--- src/rtl/eth_pkg.sv ---
// Shared constants and FSM state encoding for the Ethernet FCS inserter.
// Lengths are sized to the 6-bit byte counter and 2-bit FCS index.
package eth_pkg;

  localparam logic [31:0] CRC32_INIT      = 32'hFFFF_FFFF;
  localparam logic [5:0]  MIN_FRAME_BYTES = 6'd60;
  localparam int          FCS_BYTES       = 4;
  localparam logic [1:0]  FCS_LAST_IDX    = 2'(FCS_BYTES - 1);

  typedef enum logic [1:0] {
    IDLE,
    DATA,
    PAD,
    FCS
  } state_e;

endpackage

--- src/rtl/crc32_8bit.sv ---
// One-byte step of the reflected CRC-32 (poly 0xEDB88320), purely combinational.
// No state and no handshake; the caller decides when the result is registered.
module crc32_8bit (
  input  logic [31:0] crc_in,
  input  logic [7:0]  data_byte,
  output logic [31:0] crc_out
);

  localparam logic [31:0] POLY = 32'hEDB8_8320;

  logic [31:0] c;

  always_comb begin
    c = crc_in ^ {24'h0, data_byte};
    for (int i = 0; i < 8; i++) begin
      c = c[0] ? ((c >> 1) ^ POLY) : (c >> 1);
    end
    crc_out = c;
  end

endmodule

--- src/rtl/eth_fcs_inserter.sv ---
// Appends Ethernet FCS (optionally zero-padding to 60 bytes); zero-latency pass-through.
// Backpressure: in_ready follows out_ready while passing data, held low during pad/FCS.
module eth_fcs_inserter
  import eth_pkg::*;
#(
  parameter int PAD_TO_MIN = 1
) (
  input  logic       clk,
  input  logic       reset,
  input  logic [7:0] in_data,
  input  logic       in_valid,
  input  logic       in_last,
  output logic       in_ready,
  output logic [7:0] out_data,
  output logic       out_valid,
  output logic       out_last,
  input  logic       out_ready
);

  state_e      state_q, state_d;
  logic [31:0] crc_q, crc_d, crc_next, fcs;
  logic [5:0]  cnt_q, cnt_d, cnt_inc;
  logic [1:0]  idx_q, idx_d;
  logic        out_hs;

  // The CRC always advances over the byte actually leaving the block, so pad bytes are covered.
  crc32_8bit u_crc (
    .crc_in    (crc_q),
    .data_byte (out_data),
    .crc_out   (crc_next)
  );

  assign fcs     = ~crc_q;
  assign cnt_inc = (cnt_q == MIN_FRAME_BYTES) ? cnt_q : cnt_q + 6'd1;
  assign out_hs  = out_valid & out_ready;

  always_ff @(posedge clk) begin
    if (reset) begin
      state_q <= IDLE;
      crc_q   <= CRC32_INIT;
      cnt_q   <= 6'd0;
      idx_q   <= 2'd0;
    end else begin
      state_q <= state_d;
      crc_q   <= crc_d;
      cnt_q   <= cnt_d;
      idx_q   <= idx_d;
    end
  end

  always_comb begin
    in_ready  = 1'b0;
    out_data  = 8'h00;
    out_valid = 1'b0;
    out_last  = 1'b0;
    if (!reset) begin
      case (state_q)
        IDLE, DATA: begin
          out_data  = in_data;
          out_valid = in_valid;
          in_ready  = out_ready;
        end
        PAD: begin
          out_valid = 1'b1;
        end
        FCS: begin
          out_valid = 1'b1;
          out_data  = fcs[8*idx_q +: 8];
          out_last  = (idx_q == FCS_LAST_IDX);
        end
        default: ;
      endcase
    end
  end

  always_comb begin
    state_d = state_q;
    crc_d   = crc_q;
    cnt_d   = cnt_q;
    idx_d   = idx_q;
    case (state_q)
      IDLE, DATA: begin
        if (out_hs) begin
          crc_d   = crc_next;
          cnt_d   = cnt_inc;
          state_d = DATA;
          if (in_last) begin
            if ((PAD_TO_MIN != 0) && (cnt_inc < MIN_FRAME_BYTES)) begin
              state_d = PAD;
            end else begin
              state_d = FCS;
              idx_d   = 2'd0;
            end
          end
        end
      end
      PAD: begin
        if (out_hs) begin
          crc_d = crc_next;
          cnt_d = cnt_inc;
          if (cnt_inc == MIN_FRAME_BYTES) begin
            state_d = FCS;
            idx_d   = 2'd0;
          end
        end
      end
      FCS: begin
        if (out_hs) begin
          if (idx_q == FCS_LAST_IDX) begin
            state_d = IDLE;
            crc_d   = CRC32_INIT;
            cnt_d   = 6'd0;
            idx_d   = 2'd0;
          end else begin
            idx_d = idx_q + 2'd1;
          end
        end
      end
      default: state_d = IDLE;
    endcase
  end

endmodule
--- config.mk ---
export PLATFORM = asap7
export DESIGN_NAME = eth_fcs_inserter
export DESIGN_NICKNAME = d
export VERILOG_FILES = /design/src/rtl/eth_pkg.sv /design/src/rtl/crc32_8bit.sv /design/src/rtl/eth_fcs_inserter.sv
export SDC_FILE = /design/constraint.sdc
export NUM_CORES = 1
export LEC_CHECK = 0
export BUFFER_PORTS_ARGS = -buffer_cell BUFx4_ASAP7_75t_R
export CORE_MARGIN = 1.2
export CORE_UTILIZATION = 45
export CORNER = TC
export DETAILED_ROUTE_END_ITERATION = 12
export PLACE_DENSITY_LB_ADDON = 0.1
export SLEW_MARGIN = 20
export SYNTH_ARGS = -nofsm -noshare
export SYNTH_HDL_FRONTEND = slang
export SYNTH_SLANG_ARGS = --single-unit
--- constraint.sdc ---
# times in ps, capacitances in fF
create_clock -name clk -period 394 [get_ports clk]
set_input_delay 0 -clock clk [delete_from_list [all_inputs] [get_ports clk]]
set_output_delay 0 -clock clk [all_outputs]
set_load 0.5 [all_outputs]
# Word-level counts from Yosys, hierarchy flattened
# Index checks and enable logic that the tools add are counted.
dict set report classes {
  n_addsub 2
  order_cmp 1
  n_eq_ne 14
  shift 1
  n_mux 41
  n_bitwise 11
  n_reduce_logical 7
}
# cell n
set op_table {}
lappend op_table {{two-way mux 32 bit} 11}
lappend op_table {{NOT 13 -> 14 bit} 8}
lappend op_table {{case mux 32 bit (2 select lines)} 1}
lappend op_table {{NOT 32 bit} 1}
lappend op_table {{variable part select 32 x 6 -> 8 bit} 1}
lappend op_table {{XOR 32 x 8 -> 32 bit} 1}
lappend op_table {{two-way mux 2 bit} 13}
lappend op_table {{two-way mux 6 bit} 4}
lappend op_table {{case mux 8 bit (2 select lines)} 1}
lappend op_table {{!= test 2 bit (second input constant)} 7}
lappend op_table {{== test 6 bit (second input constant)} 2}
lappend op_table {{case mux 2 bit (3 select lines)} 2}
lappend op_table {{case mux 6 bit (2 select lines)} 1}
lappend op_table {{two-way mux 8 bit} 1}
lappend op_table {{adder 6 x 1 -> 6 bit (second input constant)} 1}
lappend op_table {{== test 2 bit (second input constant)} 3}
lappend op_table {{< comparator 6 bit (second input constant)} 1}
lappend op_table {{two-way mux 1 bit} 6}
lappend op_table {{AND reduction 6 bit} 1}
lappend op_table {{AND reduction 5 bit} 1}
lappend op_table {{OR reduction 2 bit} 2}
lappend op_table {{AND reduction 3 bit} 1}
lappend op_table {{OR reduction 3 bit} 1}
lappend op_table {{adder 2 x 1 -> 2 bit (second input constant)} 1}
lappend op_table {{other kinds (5)} 5}
dict set report word_totals {
  reg_bits 42
  input_bits 13
  output_inout_bits 11
}

# Logic depth before layout (Yosys ltp)
# Gate-level depths: netlist of the first run.
dict set report logic_depth {
  word_depth 23
  depth_mapped 11
  depth_no_buf 8
}

# Modules after synthesis
# From an unflattened synthesis of the first run, not the netlist that was laid out.
dict set report hier_totals {
  hier_cells 391
  area_unflattened_um2 48.522
}
# module n_inst cells_each area_per_inst_um2
set modules_own_cells {}
lappend modules_own_cells {eth_fcs_inserter 1 316 36.435}
lappend modules_own_cells {crc32_8bit 1 75 12.087}

# Worst setup path before layout of the first run
# OpenSTA, ideal clock, no wires.
dict set report synth_path {
  path_kind {register -> register}
  startpoint {register idx_q[0]}
  endpoint {register crc_q[25]}
  arrival_ps 376.9
  t_required_ps 373.0
  slack_ps -3.9
  stages_incl_launch_ff 12
  n_path_buf 3
  period_less_slack_ps 397.9
  cell_sequence {DFFHQNx1 -> BUFx6f -> BUFx6f -> AND2x2 -> AO21x1 -> AO222x2 -> BUFx3 -> XOR2x2 -> XNOR2x2 -> XNOR2x2 -> XNOR2x2 -> AOI22x1}
}
dict set report synth_between {
  elab_cells_between_ends 22
}
# element line
set synth_lines {}
lappend synth_lines {{start: declaration} eth_fcs_inserter.sv:23} ;# logic [1:0] idx_q, idx_d;
lappend synth_lines {{start signal: assignment} eth_fcs_inserter.sv:47} ;# idx_q <= idx_d;
lappend synth_lines {{variable part select 32 x 6 -> 8 bit (*)} eth_fcs_inserter.sv:68} ;# out_data = fcs[8*idx_q +: 8];
lappend synth_lines {{case mux 8 bit (2 select lines) (*)} eth_fcs_inserter.sv:57} ;# case (state_q)
lappend synth_lines {{two-way mux 8 bit (*)} eth_fcs_inserter.sv:56} ;# if (!reset) begin
lappend synth_lines {{net out_data[3]} eth_fcs_inserter.sv:14} ;# output logic [7:0] out_data,
lappend synth_lines {{XOR 32 x 8 -> 32 bit (*)} crc32_8bit.sv:14} ;# c = crc_in ^ {24'h0, data_byte};
lappend synth_lines {{two-way mux 32 bit (*) (5 in series)} crc32_8bit.sv:16} ;# c = c[0] ? ((c >> 1) ^ POLY) : (c >> 1);
lappend synth_lines {{NOT 13 -> 14 bit (no line)} --}
lappend synth_lines {{two-way mux 32 bit (*)} crc32_8bit.sv:16}
lappend synth_lines {{NOT 13 -> 14 bit (no line)} --}
lappend synth_lines {{two-way mux 32 bit (*) (2 in series)} crc32_8bit.sv:16}
lappend synth_lines {{two-way mux 32 bit (*)} {eth_fcs_inserter.sv:83, eth_fcs_inserter.sv:98}}
lappend synth_lines {{case mux 32 bit (2 select lines) (*)} eth_fcs_inserter.sv:81} ;# case (state_q)
lappend synth_lines {{end signal: assignment} eth_fcs_inserter.sv:45} ;# crc_q <= crc_d;
lappend synth_lines {{end: declaration} eth_fcs_inserter.sv:21} ;# logic [31:0] crc_q, crc_d, crc_next, fcs;
# The timed path passes the listed nets; every way through them passes the cells marked *. The select of a mux whose other input is x is not followed.
# A chain may end at the register's enable or synchronous reset.

# Worst setup path in the final report of the first run
dict set report layout_path {
  startpoint {register idx_q[0]}
  endpoint {register crc_q[16]}
}
dict set report layout_between {
  elab_chain_len 17
  elab_cells_between_ends 20
}
# element line
set layout_rtl {}
lappend layout_rtl {{variable part select 32 x 6 -> 8 bit} eth_fcs_inserter.sv:68}
lappend layout_rtl {{case mux 8 bit (2 select lines)} eth_fcs_inserter.sv:57}
lappend layout_rtl {{two-way mux 8 bit} eth_fcs_inserter.sv:56}
lappend layout_rtl {{XOR 32 x 8 -> 32 bit} crc32_8bit.sv:14}
lappend layout_rtl {{two-way mux 32 bit (2 in series)} crc32_8bit.sv:16}
lappend layout_rtl {{NOT 13 -> 14 bit (no line)} --}
lappend layout_rtl {{two-way mux 32 bit} crc32_8bit.sv:16}
lappend layout_rtl {{NOT 13 -> 14 bit (no line)} --}
lappend layout_rtl {{two-way mux 32 bit} crc32_8bit.sv:16}
lappend layout_rtl {{NOT 13 -> 14 bit (no line)} --}
lappend layout_rtl {{two-way mux 32 bit (4 in series)} crc32_8bit.sv:16}
lappend layout_rtl {{two-way mux 32 bit} {eth_fcs_inserter.sv:83, eth_fcs_inserter.sv:98}}
lappend layout_rtl {{case mux 32 bit (2 select lines)} eth_fcs_inserter.sv:81}
# Several ways; a longest one is shown, not always the timed one. The select of a mux whose other input is x is not followed.

==> summary.txt, run 1 <==
M4 GRT Util: 0.0194
Core box area: 101 µm²
Lkg Pwr: 0.0481 µW
DRC: 0
Gr ovfl total: 0
Power Dens Cells: 9880 mW/mm²
CTS Buf Count: 5
Dpl hpwl: 711 µm
DR pass1 iterations: 4
Final hold vios: 0
Crit path kind: register to register
Sequential element share of the synthesized area: 0.260
Clock tree buffer depth: 2
Clock transition at path regs: 41 ps
CP max FO: 16
Final ANT Viol Nets: 0
Count of cell types in the netlist: 33
Final Critical Period: 393 ps
Slew margin rel.: 0.740
Number of H-tree levels: 2
Initial Util: 0.464
CP delay by family, top: XOR/XNOR gates
Port Buf Inserts: 23
Die height: 12.6 µm
Syn Inst Count: 342
Hold crit path type: input port to register
Number of cells on the worst hold path: 4
Run status: finished clean
First-pass GRT wire length: 1520 µm
Register bit total from synthesis: 42
Most common cell on crit path: XNOR2x2
Max-cap viol count: 0
Crit start category: register
R2R setup slack: 0.7 ps
N_diodes: 0
Slew @ Worst Pin: 83.1 ps
M3 Use GR: 0.140
M2 GRT Util: 0.190
WL final: 976 µm
Filler Cells Inserted: 539
Routability congestion estimate: 0.575
Vias in the first global route: 2850
Final design utilization: 0.527
Ys flop type: DFFHQNx1
Hold_ws: 4.78 ps
CP arrival: 435 ps
Crit path cell chain: BUFx6f, AND2x4, AO21x1, AO222x2, XOR2x2, XNOR2x2, XNOR2x2, XNOR2x2, AOI22x1
Die area: 160 µm²
# setup viols final: 0
R2R cell count: 9
Vias per inst: 7.03
Share of cells above drive strength 1: 0.501
Max-slew violation count: 0
Largest net degree at the start of global routing: 33
Area contributors post-synth: DFFHQNx1 (26%), XNOR2x2 (19%), AO21x1 (5.0%)
Root buf cell: BUFx2
Sequential Area: 12.2 µm²
Initial DRC Count: 64
Tcrit/Tclk final: 0.998
Yosys top cell by area: DFFHQNx1
Synth Warn #: 1
Gr busiest metal: M2
WHS Endpoint: idx_q[0]
Post-Syn Area: 47.1 µm²
# IOs: 24
Total power: 528 µW
Slowest cell on crit path: DFFHQNx1
Worst setup skew after layout: 5.30 ps
# nets final: 393
Clock Latency Late Sink: 57 ps
Vias: 3200
TritonCTS clock tree: done
Area Growth Syn to Fin: 13.5%
Die Wd: 12.6 µm
Worst EP required: 436 ps
CP endpoint kind: register
CP peak stage delay: 68 ps
Critical R2R Launch: idx_q[0]
RSZ-0062 raised after global routing: yes
Hold wc startpoint: out_ready
Multi-input combinational cell area: 31.9 µm²
Peak VDD IR: 0.00393 V
Tot GR Track Use: 0.0747
F_max: 2540 MHz
Crit path buffers/inverters: 1
Row count: 37
Yosys top cell area share: 0.260
Count of clock tree sinks: 42
RR Endpoint: crc_q[16]
Ys async rst share: 0
Syn_nets: 355
Syn Area/Cell: 0.138 µm²
Wire length per cell: 2.15 µm
-- cells by family after synthesis --
kind of cell / count (synthesis) / synth area share
buffers and inverters: 42 / 0.0665
AND/OR/NAND/NOR: 98 / 0.201
AO/OA/AOI/OAI: 90 / 0.233
XOR/XNOR: 70 / 0.240
flip-flops: 42 / 0.260
-- worst max-delay path by stage --
stage / slack (ps) / depth (start not counted) / end / startpoint
5_1_grt: -7 / 9 / crc_q[16] / idx_q[0]
3_5_place_dp: 8 / 8 / crc_q[16] / state_q[1]
2_1_floorplan: 0.3 / 11 / crc_q[16] / idx_q[0]
6_report: 0.7 / 9 / crc_q[16] / idx_q[0]
3_3_place_gp: 11 / 9 / crc_q[16] / idx_q[0]
4_1_cts: 0.02 / 8 / crc_q[16] / state_q[1]
-- layout by cell type, fill, tap and decap left out, drive strengths merged --
cell    count
AO31        3
XNOR2      59
AND4        3
AOI21       7
OAI22       1
NOR2        8
XOR2       11
OR5         2
NAND2      24
OR3        10
OA211       3
DFFHQN     42
AOI211      2
BUF        67
NOR3        4
OR2         8
AND2       23
INV        14
AO22       14
AO21       27
AND3        7
AOI22       9
AO222       8
OR4         4
OA21       10
OAI21       6
NAND3       5
-- sequential cells by signal, indices dropped and copies added, names as in the netlist --
| register | flops |
|---|---|
| cnt_q | 6 |
| crc_q | 32 |
| idx_q | 2 |
| state_q | 2 |
-- synthesized netlist by cell type (all sizes together), types with 4 or more instances --
library cell  count
OR2               8
XOR2             11
OA21             10
AND2             23
NOR3              4
AO22             14
INV              14
XNOR2            59
NOR2              8
NAND3             5
NAND2            24
OR3              10
AOI22             9
AOI21             7
AND3              7
BUF              28
AO21             27
DFFHQN           42
OAI21             6
OR4               4
AO222             8
-- where the power goes --
group | internal, µW | leakage (µW) | switching (µW)
Clock | 30.6 | 0.000853 | 43.6
Sequential | 152 | 0.00913 | 16.1
Combinational | 173 | 0.0381 | 114
Total | 355 | 0.0481 | 173
-- what timing repair did --
action                     in CTS  in global routing
gates resized for setup         0                  5
hold endpoints to repair        9                  1
setup buffers                   0                  2
setup endpoints to repair       0                 11
hold buffers                    2                  1
-- per-stage QoR --
step	setup TNS, ps	cells	cell area, µm²	worst slack (ps)
after floorplan	0	342	47.3	0.293
final	0	455	53.5	0.741
after detailed placement	0	442	52.2	8.21
after global routing	-37.7	455	53.5	-7.47
after CTS	0	452	53.1	0.0229
after global placement	0	442	52.2	11.2
-- per-layer routing --
metal,part of all wire,vias to the layer above,wire length (µm)
M5,0.020,0,20
M2,0.45,1805,444
M3,0.46,125,451
M1,-,1246,-
M7,0,-,0
M4,0.061,24,60
M6,0,0,0
-- worst register-to-register path, stage by stage (launching register included) --
cell	delay, ps
DFFHQNx1	68
BUFx6f	30
AND2x4	28
AO21x1	22
AO222x2	44
XOR2x2	45
XNOR2x2	54
XNOR2x2	37
XNOR2x2	36
AOI22x1	15
-- layout make-up --
type                    instances  share of cell area
multi-input cells             258               0.596
flip-flops and latches         42               0.229
repair buffers                 59               0.109
well taps                      74              0.0403
clock buffers                   8              0.0142
inverters                      14              0.0117
(Power assumes the default switching activity.)
==> run 2, diff against run 1 <==
- ABC_AREA: unset -> 1
- CORE_UTILIZATION: 45 -> 55
==> run 2 against run 1 <==
  * Clock skew rose by 1.6 ps
  * Die area fell by 13%
  * Utilization rose by 11 points
  * Critical path depth rose by 1
  * Combinational power fell by 8.4%
  * Worst hold slack got worse by 2.1 ps
  * Final area rose by 2.0%
  * Sequential share of layout area fell by 0.45 points
  * Wire length rose by 2.8%
  * First-iteration DRC count fell by 33%
  * Final cell count rose by 7.7%
  * Largest power group unchanged
==> summary.txt, run 2 <==
Row count: 34 (-8.1%)
DRC: 0 (unchanged)
Hold_ws: 2.64 ps (-2.14 ps)
Synth Warn #: 1 (unchanged)
Syn_nets: 398 (+12%)
Tcrit/Tclk final: 0.986 (-0.0124)
Final ANT Viol Nets: 0 (unchanged)
Total power: 481 µW (-9.1%)
Hold wc startpoint: out_ready
Vias in the first global route: 2975 (+4.4%)
Power Dens Cells: 8810 mW/mm² (-11%)
Ys flop type: DFFHQNx1
Multi-input combinational cell area: 33.2 µm² (+4.1%)
Area contributors post-synth: DFFHQNx1 (25%), XOR2x2 (20%), OAI21x1 (8.9%)
Vias per inst: 6.84 (-2.7%)
Count of cell types in the netlist: 27 (-18%)
# setup viols final: 0 (unchanged)
Commonest non-fill, non-tap cells in the layout: XOR2x2 (60), DFFHQNx1 (42), OAI21x1 (37), AO21x1 (33)
CP arrival: 436 ps (about the same)
Post-Syn Area: 48.6 µm² (+3.2%)
Share of cells above drive strength 1: 0.448 (-0.0534)
First-pass GRT wire length: 1570 µm (+2.8%)
Most common cell in the netlist: XOR2x2
Most common cell after layout, fill and taps aside: XOR2x2
Die area: 139 µm² (-13%)
Max FFs per register: 32 (unchanged)
N_diodes: 0 (unchanged)
Final Critical Period: 388 ps (-4.87 ps)
Count of clock tree sinks: 42 (unchanged)
Clock Latency Late Sink: 60 ps (+3 ps)
CP max FO: 22 (+6)
DR pass1 iterations: 4 (unchanged)
TritonCTS clock tree: done
Sequential element share of the synthesized area: 0.252 (-0.00818)
Clock tree buffer depth: 2 (unchanged)
Number of H-tree levels: 2 (unchanged)
Largest net degree at the start of global routing: 50 (+52%)
Max-slew violation count: 0 (unchanged)
Run status: finished clean
Dpl hpwl: 725 µm (+1.9%)
Sequential Area: 12.2 µm² (unchanged)
Biggest registers after layout: crc_q (32), cnt_q (6)
Yosys top cell by area: DFFHQNx1
CP endpoint kind: register
Final hold vios: 0 (unchanged)
Vias: 3353 (+4.8%)
Final design utilization: 0.636 (+0.109)
Ys async rst share: 0 (unchanged)
Place WS: 11.6 ps (+3.42 ps)
Worst EP required: 441 ps (+5 ps)
Slew @ Worst Pin: 92.2 ps (+9.16 ps)
Worst setup skew after layout: 6.88 ps (+1.58 ps)
Port Buf Inserts: 23 (unchanged)
# nets final: 434 (+10%)
Biggest register: crc_q
Tot GR Track Use: 0.0899 (+0.0152)
Max-cap viol count: 0 (unchanged)
Slew margin rel.: 0.712 (-0.0286)
Filler Cells Inserted: 439 (-19%)
Final setup margin: 5.62 ps (+4.87 ps)
Peak VDD IR: 0.00248 V (-37%)
Die height: 11.8 µm (-6.6%)
WL final: 1000 µm (+2.8%)
Critical R2R Launch: idx_q[0]
RSZ-0062 raised after global routing: yes
Source of the critical timing path: idx_q[0]
Crit path kind: register to register
Area Growth Syn to Fin: 12.2%
Initial DRC Count: 43 (-33%)
Routability congestion estimate: 0.583 (+1.3%)
Initial Util: 0.567 (+0.103)
Commonest cells in the netlist: XOR2x2 (60), DFFHQNx1 (42), OAI21x1 (37)
# IOs: 24 (unchanged)
F_max: 2570 MHz (+1.3%)
Gr ovfl total: 0 (unchanged)
Core box area: 85.8 µm² (-15%)
Syn Area/Cell: 0.126 µm² (-8.3%)
CTS Buf Count: 5 (unchanged)
Clock transition at path regs: 46 ps (+5 ps)
Register bit total from synthesis: 42 (unchanged)
Lkg Pwr: 0.0488 µW (+1.5%)
Hold crit path type: input port to register
Syn Inst Count: 385 (+13%)
Yosys top cell area share: 0.252 (-0.00818)
Setup TNS: 0 ps (unchanged)
Die Wd: 11.8 µm (-6.6%)
Crit start category: register
Wire length per cell: 2.05 µm (-4.6%)
Root buf cell: BUFx2
[run 2: final timing paths]
path	slack, ps	cells past startpoint	endpoint
max	6	10	crc_q[20]
min	3	4	idx_q[0]
max reg2reg	6	10	crc_q[20]
min reg2reg	66	1	idx_q[1]
[run 2: area by class of cell]
cell class,count,area share
timing repair buffer,49,0.0874
clock inverter,3,0.0102
multi-input combinational,290,0.608
sequential,42,0.224
tap,68,0.0363
clock buffer,5,0.00668
inverter,33,0.0273
[run 2: kinds of logic (layout without fill, tap and decap cells)]
family,Yosys count,in the layout,synth area share
AOI/OAI and AO/OA,119,119,0.263
and+or+nand+nor,100,100,0.184
xor gates and xnor gates,71,71,0.234
buffers and inverters,53,90,0.0665
DFF,42,42,0.252
[run 2: stage by stage]
step / area (µm²) / std cells
final: 54.6 / 490
after global routing: 54.6 / 490
after CTS: 54.4 / 488
after detailed placement: 53.1 / 476
after global placement: 53.1 / 476
after floorplan: 48.6 / 385
[run 2: routing by layer]
layer  routed length [µm]  vias up  part of all wire  GRT usage
M5                     23        0             0.023     0.0218
M7                      0        -                 0          0
M1                      -     1332                 -          -
M6                      0        0                 0          0
M3                    457      160              0.46      0.168
M4                     88       26             0.088     0.0177
M2                    434     1835              0.43      0.230
[run 2: power breakdown]
group          internal (µW)  total [µW]  switching, µW
clock network           18.8        71.0           52.2
logic                    150         262            112
registers                138         148           9.63
total                    307         481            173
[run 2: what timing repair did]
item,CTS,global route
resized for setup,0,1
setup buffers,0,2
setup endpoints to repair,0,6
hold endpoints to repair,13,0
hold buffers,4,0
[run 2: worst max-delay path: stages, from the launching register on]
cell	delay (ps)
DFFHQNx1	69
BUFx6f	34
AND2x2	28
OAI21x1	10
OAI21x1	24
XNOR2x2	46
XOR2x2	49
XNOR2x2	46
XOR2x2	32
AND2x2	22
OAI21x1	11
==> run 3, diff against run 2 <==
- BUFFER_PORTS_ARGS: -buffer_cell BUFx4_ASAP7_75t_R -> unset
- CORE_UTILIZATION: 55 -> 58
- DONT_BUFFER_PORTS: unset -> 1
- clock period: 394 -> 320 ps (I/O delays scaled with it)
==> run 3 against run 2 <==
  * The flow now finishes with violations (setup timing)
  * First-iteration DRC count up 93%
  * Worst setup slack lost 64 ps
  * Clock power grew 28%
  * Die area shrank 4.1%
  * Clock-buffer cell count rose by 3
  * Non-clock buffer count rose by 56
  * Clock skew decreased by 0.63 ps
  * Final area increased by 10%
  * Combinational power grew 44%
  * Critical path depth unchanged
  * Largest cell class unchanged
  * Highest routed layer unchanged
==> summary.txt, run 3 (synthesized netlist as in run 2, its figures left out) <==
Run status: finished with violations
Failing checks: setup timing
Max FFs per register: 32 (unchanged)
Crit path kind: register to register
Clock tree buffer depth: 2 (unchanged)
Gr ovfl total: 0 (unchanged)
Most common cell after layout, fill and taps aside: BUFx3
WL M4: 95 µm (+8.0%)
R2R cell count: 10 (unchanged)
Sequential power share: 0.276 (-0.031)
Share of cells above drive strength 1: 0.525 (+0.0772)
Lkg Pwr: 0.0598 µW (+22%)
Vias: 3620 (+8.0%)
Max-cap viol count: 0 (unchanged)
CP peak stage delay: 68 ps (about the same)
Clock Latency Late Sink: 57 ps (-4 ps)
Wire length on M3: 518 µm (+13%)
Switching share of power: 0.331 (-0.0304)
Routability congestion estimate: 0.592 (+1.6%)
DRC: 0 (unchanged)
Tcrit/Tclk final: 1.18 (+0.195)
Tot GR Track Use: 0.0947 (+0.00481)
Highest routed layer: M5
Crit path cell chain: BUFx6f, AND2x2, OAI21x1, OAI21x1, XNOR2x2, XOR2x2, XNOR2x2, XOR2x2, AND2x2, OAI21x1
Number of H-tree levels: 2 (unchanged)
Die Wd: 11.6 µm (-2.1%)
Final design utilization: 0.745 (+0.109)
Crit start category: register
Die height: 11.6 µm (-2.1%)
Dpl hpwl: 762 µm (+5.1%)
TritonCTS clock tree: done
Largest net degree at the start of global routing: 32 (-36%)
# IOs: 24 (unchanged)
CP max FO: 22 (unchanged)
Worst EP required: 364 ps (-77 ps)
Root buf cell: BUFx2
Area Growth Syn to Fin: 23.8%
Vias per inst: 6.65 (-2.8%)
Wire length per cell: 1.95 µm (-4.7%)
CP arrival: 422 ps (-13 ps)
Worst setup skew after layout: 6.26 ps (-0.627 ps)
Slew @ Worst Pin: 86.8 ps (-5.44 ps)
CP endpoint kind: register
Count of clock tree sinks: 42 (unchanged)
Initial DRC Count: 83 (+93%)
Slowest cell on crit path: DFFHQNx1
Power Dens Cells: 10700 mW/mm² (+22%)
N_diodes: 0 (unchanged)
Setup TNS: -1217 ps (-1217 ps)
Slew margin rel.: 0.729 (+0.0170)
Initial Util: 0.602 (+0.0346)
Hold crit path type: input port to register
CTS Buf Count: 5 (unchanged)
F_max: 2650 MHz (+2.8%)
Vias in the first global route: 3300 (+11%)
RSZ-0062 raised after global routing: yes
Final ANT Viol Nets: 0 (unchanged)
Max-slew violation count: 0 (unchanged)
Final setup margin: -58.0 ps (-63.6 ps)
Row count: 33 (-2.9%)
WL final: 1060 µm (+5.8%)
Commonest non-fill, non-tap cells in the layout: BUFx3 (75), XOR2x2 (60), DFFHQNx1 (42), OAI21x1 (37), AO21x1 (33)
Final hold vios: 0 (unchanged)
Biggest registers after layout: crc_q (32), cnt_q (6)
Clock transition at path regs: 42 ps (-5 ps)
Most common cell on crit path: OAI21x1
DR pass1 iterations: 4 (unchanged)
Clock power frac: 0.140 (-0.008)
Final Critical Period: 378 ps (-10.4 ps)
Sw power: 214 µW (+23%)
# setup viols final: 30 (+30)
Comb power frac: 0.584 (+0.039)
Biggest register: crc_q
First-pass GRT wire length: 1630 µm (+4.1%)
Total power: 647 µW (+35%)
Peak VDD IR: 0.00297 V (+20%)
Die area: 134 µm² (-4.1%)
Number of cells on the worst hold path: 4 (unchanged)
Core box area: 80.8 µm² (-5.7%)
Hold_ws: 0.963 ps (-1.67 ps)
# nets final: 490 (+13%)
Port Buf Inserts: 0 (-100%)
Internal: 433 µW (+41%)
WL M2: 426 µm (-1.8%)
run 3: cell types whose count changed in the layout (fill, tap and decap cells not counted), sizes merged:
cell | previous run | this run
INV | 35 | 33
CKINVDC | 1 | 0
BUF | 54 | 113
run 3: power by group through the flow:
stage	clock, µW	sequential, µW	combinational (µW)
floorplan	0	187	280
global placement	0	185	359
detailed placement	0	185	360
CTS	91.0	178	373
global route	94.4	179	391
finish	90.9	178	378
run 3: final timing paths:
check / start / to / slack (ps)
worst max-delay path: idx_q[0] / crc_q[20] / -58
worst min-delay path: in_last / idx_q[1] / 1
worst max register to register: idx_q[0] / crc_q[20] / -58
worst min register to register: cnt_q[5] / cnt_q[5] / 70
run 3: area by class of cell:
class                      instances  area (µm²)
tap                               66        1.92
timing repair buffer             105        10.3
clock buffer                       8       0.758
multi-input combinational        290        33.4
fill                             406        20.6
sequential                        42        12.2
inverter                          33        1.57
run 3: metrics by stage:
stage               std cells  cell area (µm²)  setup slack, ps
floorplan                 385             48.9            -51.4
global placement          519             57.1            -47.6
detailed placement        519             57.1            -53.0
CTS                       540             59.5            -55.2
global route              544             60.2            -66.5
finish                    544             60.2            -58.0
run 3: routing by layer:
layer  track usage  vias up
M4          0.0172       21
M5          0.0140        0
M7               0        -
M2           0.233     1977
M6               0        0
M3           0.193      177
M1               -     1445
run 3: worst max-delay path, delay by kind of cell, from the launching register on:
kind                   cells  cell delay, ps
flip-flops                 1              68
AND/OR/NAND/NOR            2              50
AO/OA/AOI/OAI              3              45
XOR/XNOR                   4             163
buffers and inverters      1              34
run 3: what timing repair did:
item	4_1_cts	5_1_grt
endpoints found under the hold margin	21	0
hold buffers	9	0
gates resized for setup	11	8
cloned	0	3
pin swaps	6	4
endpoints found under the setup margin	36	37
setup buffers	4	1
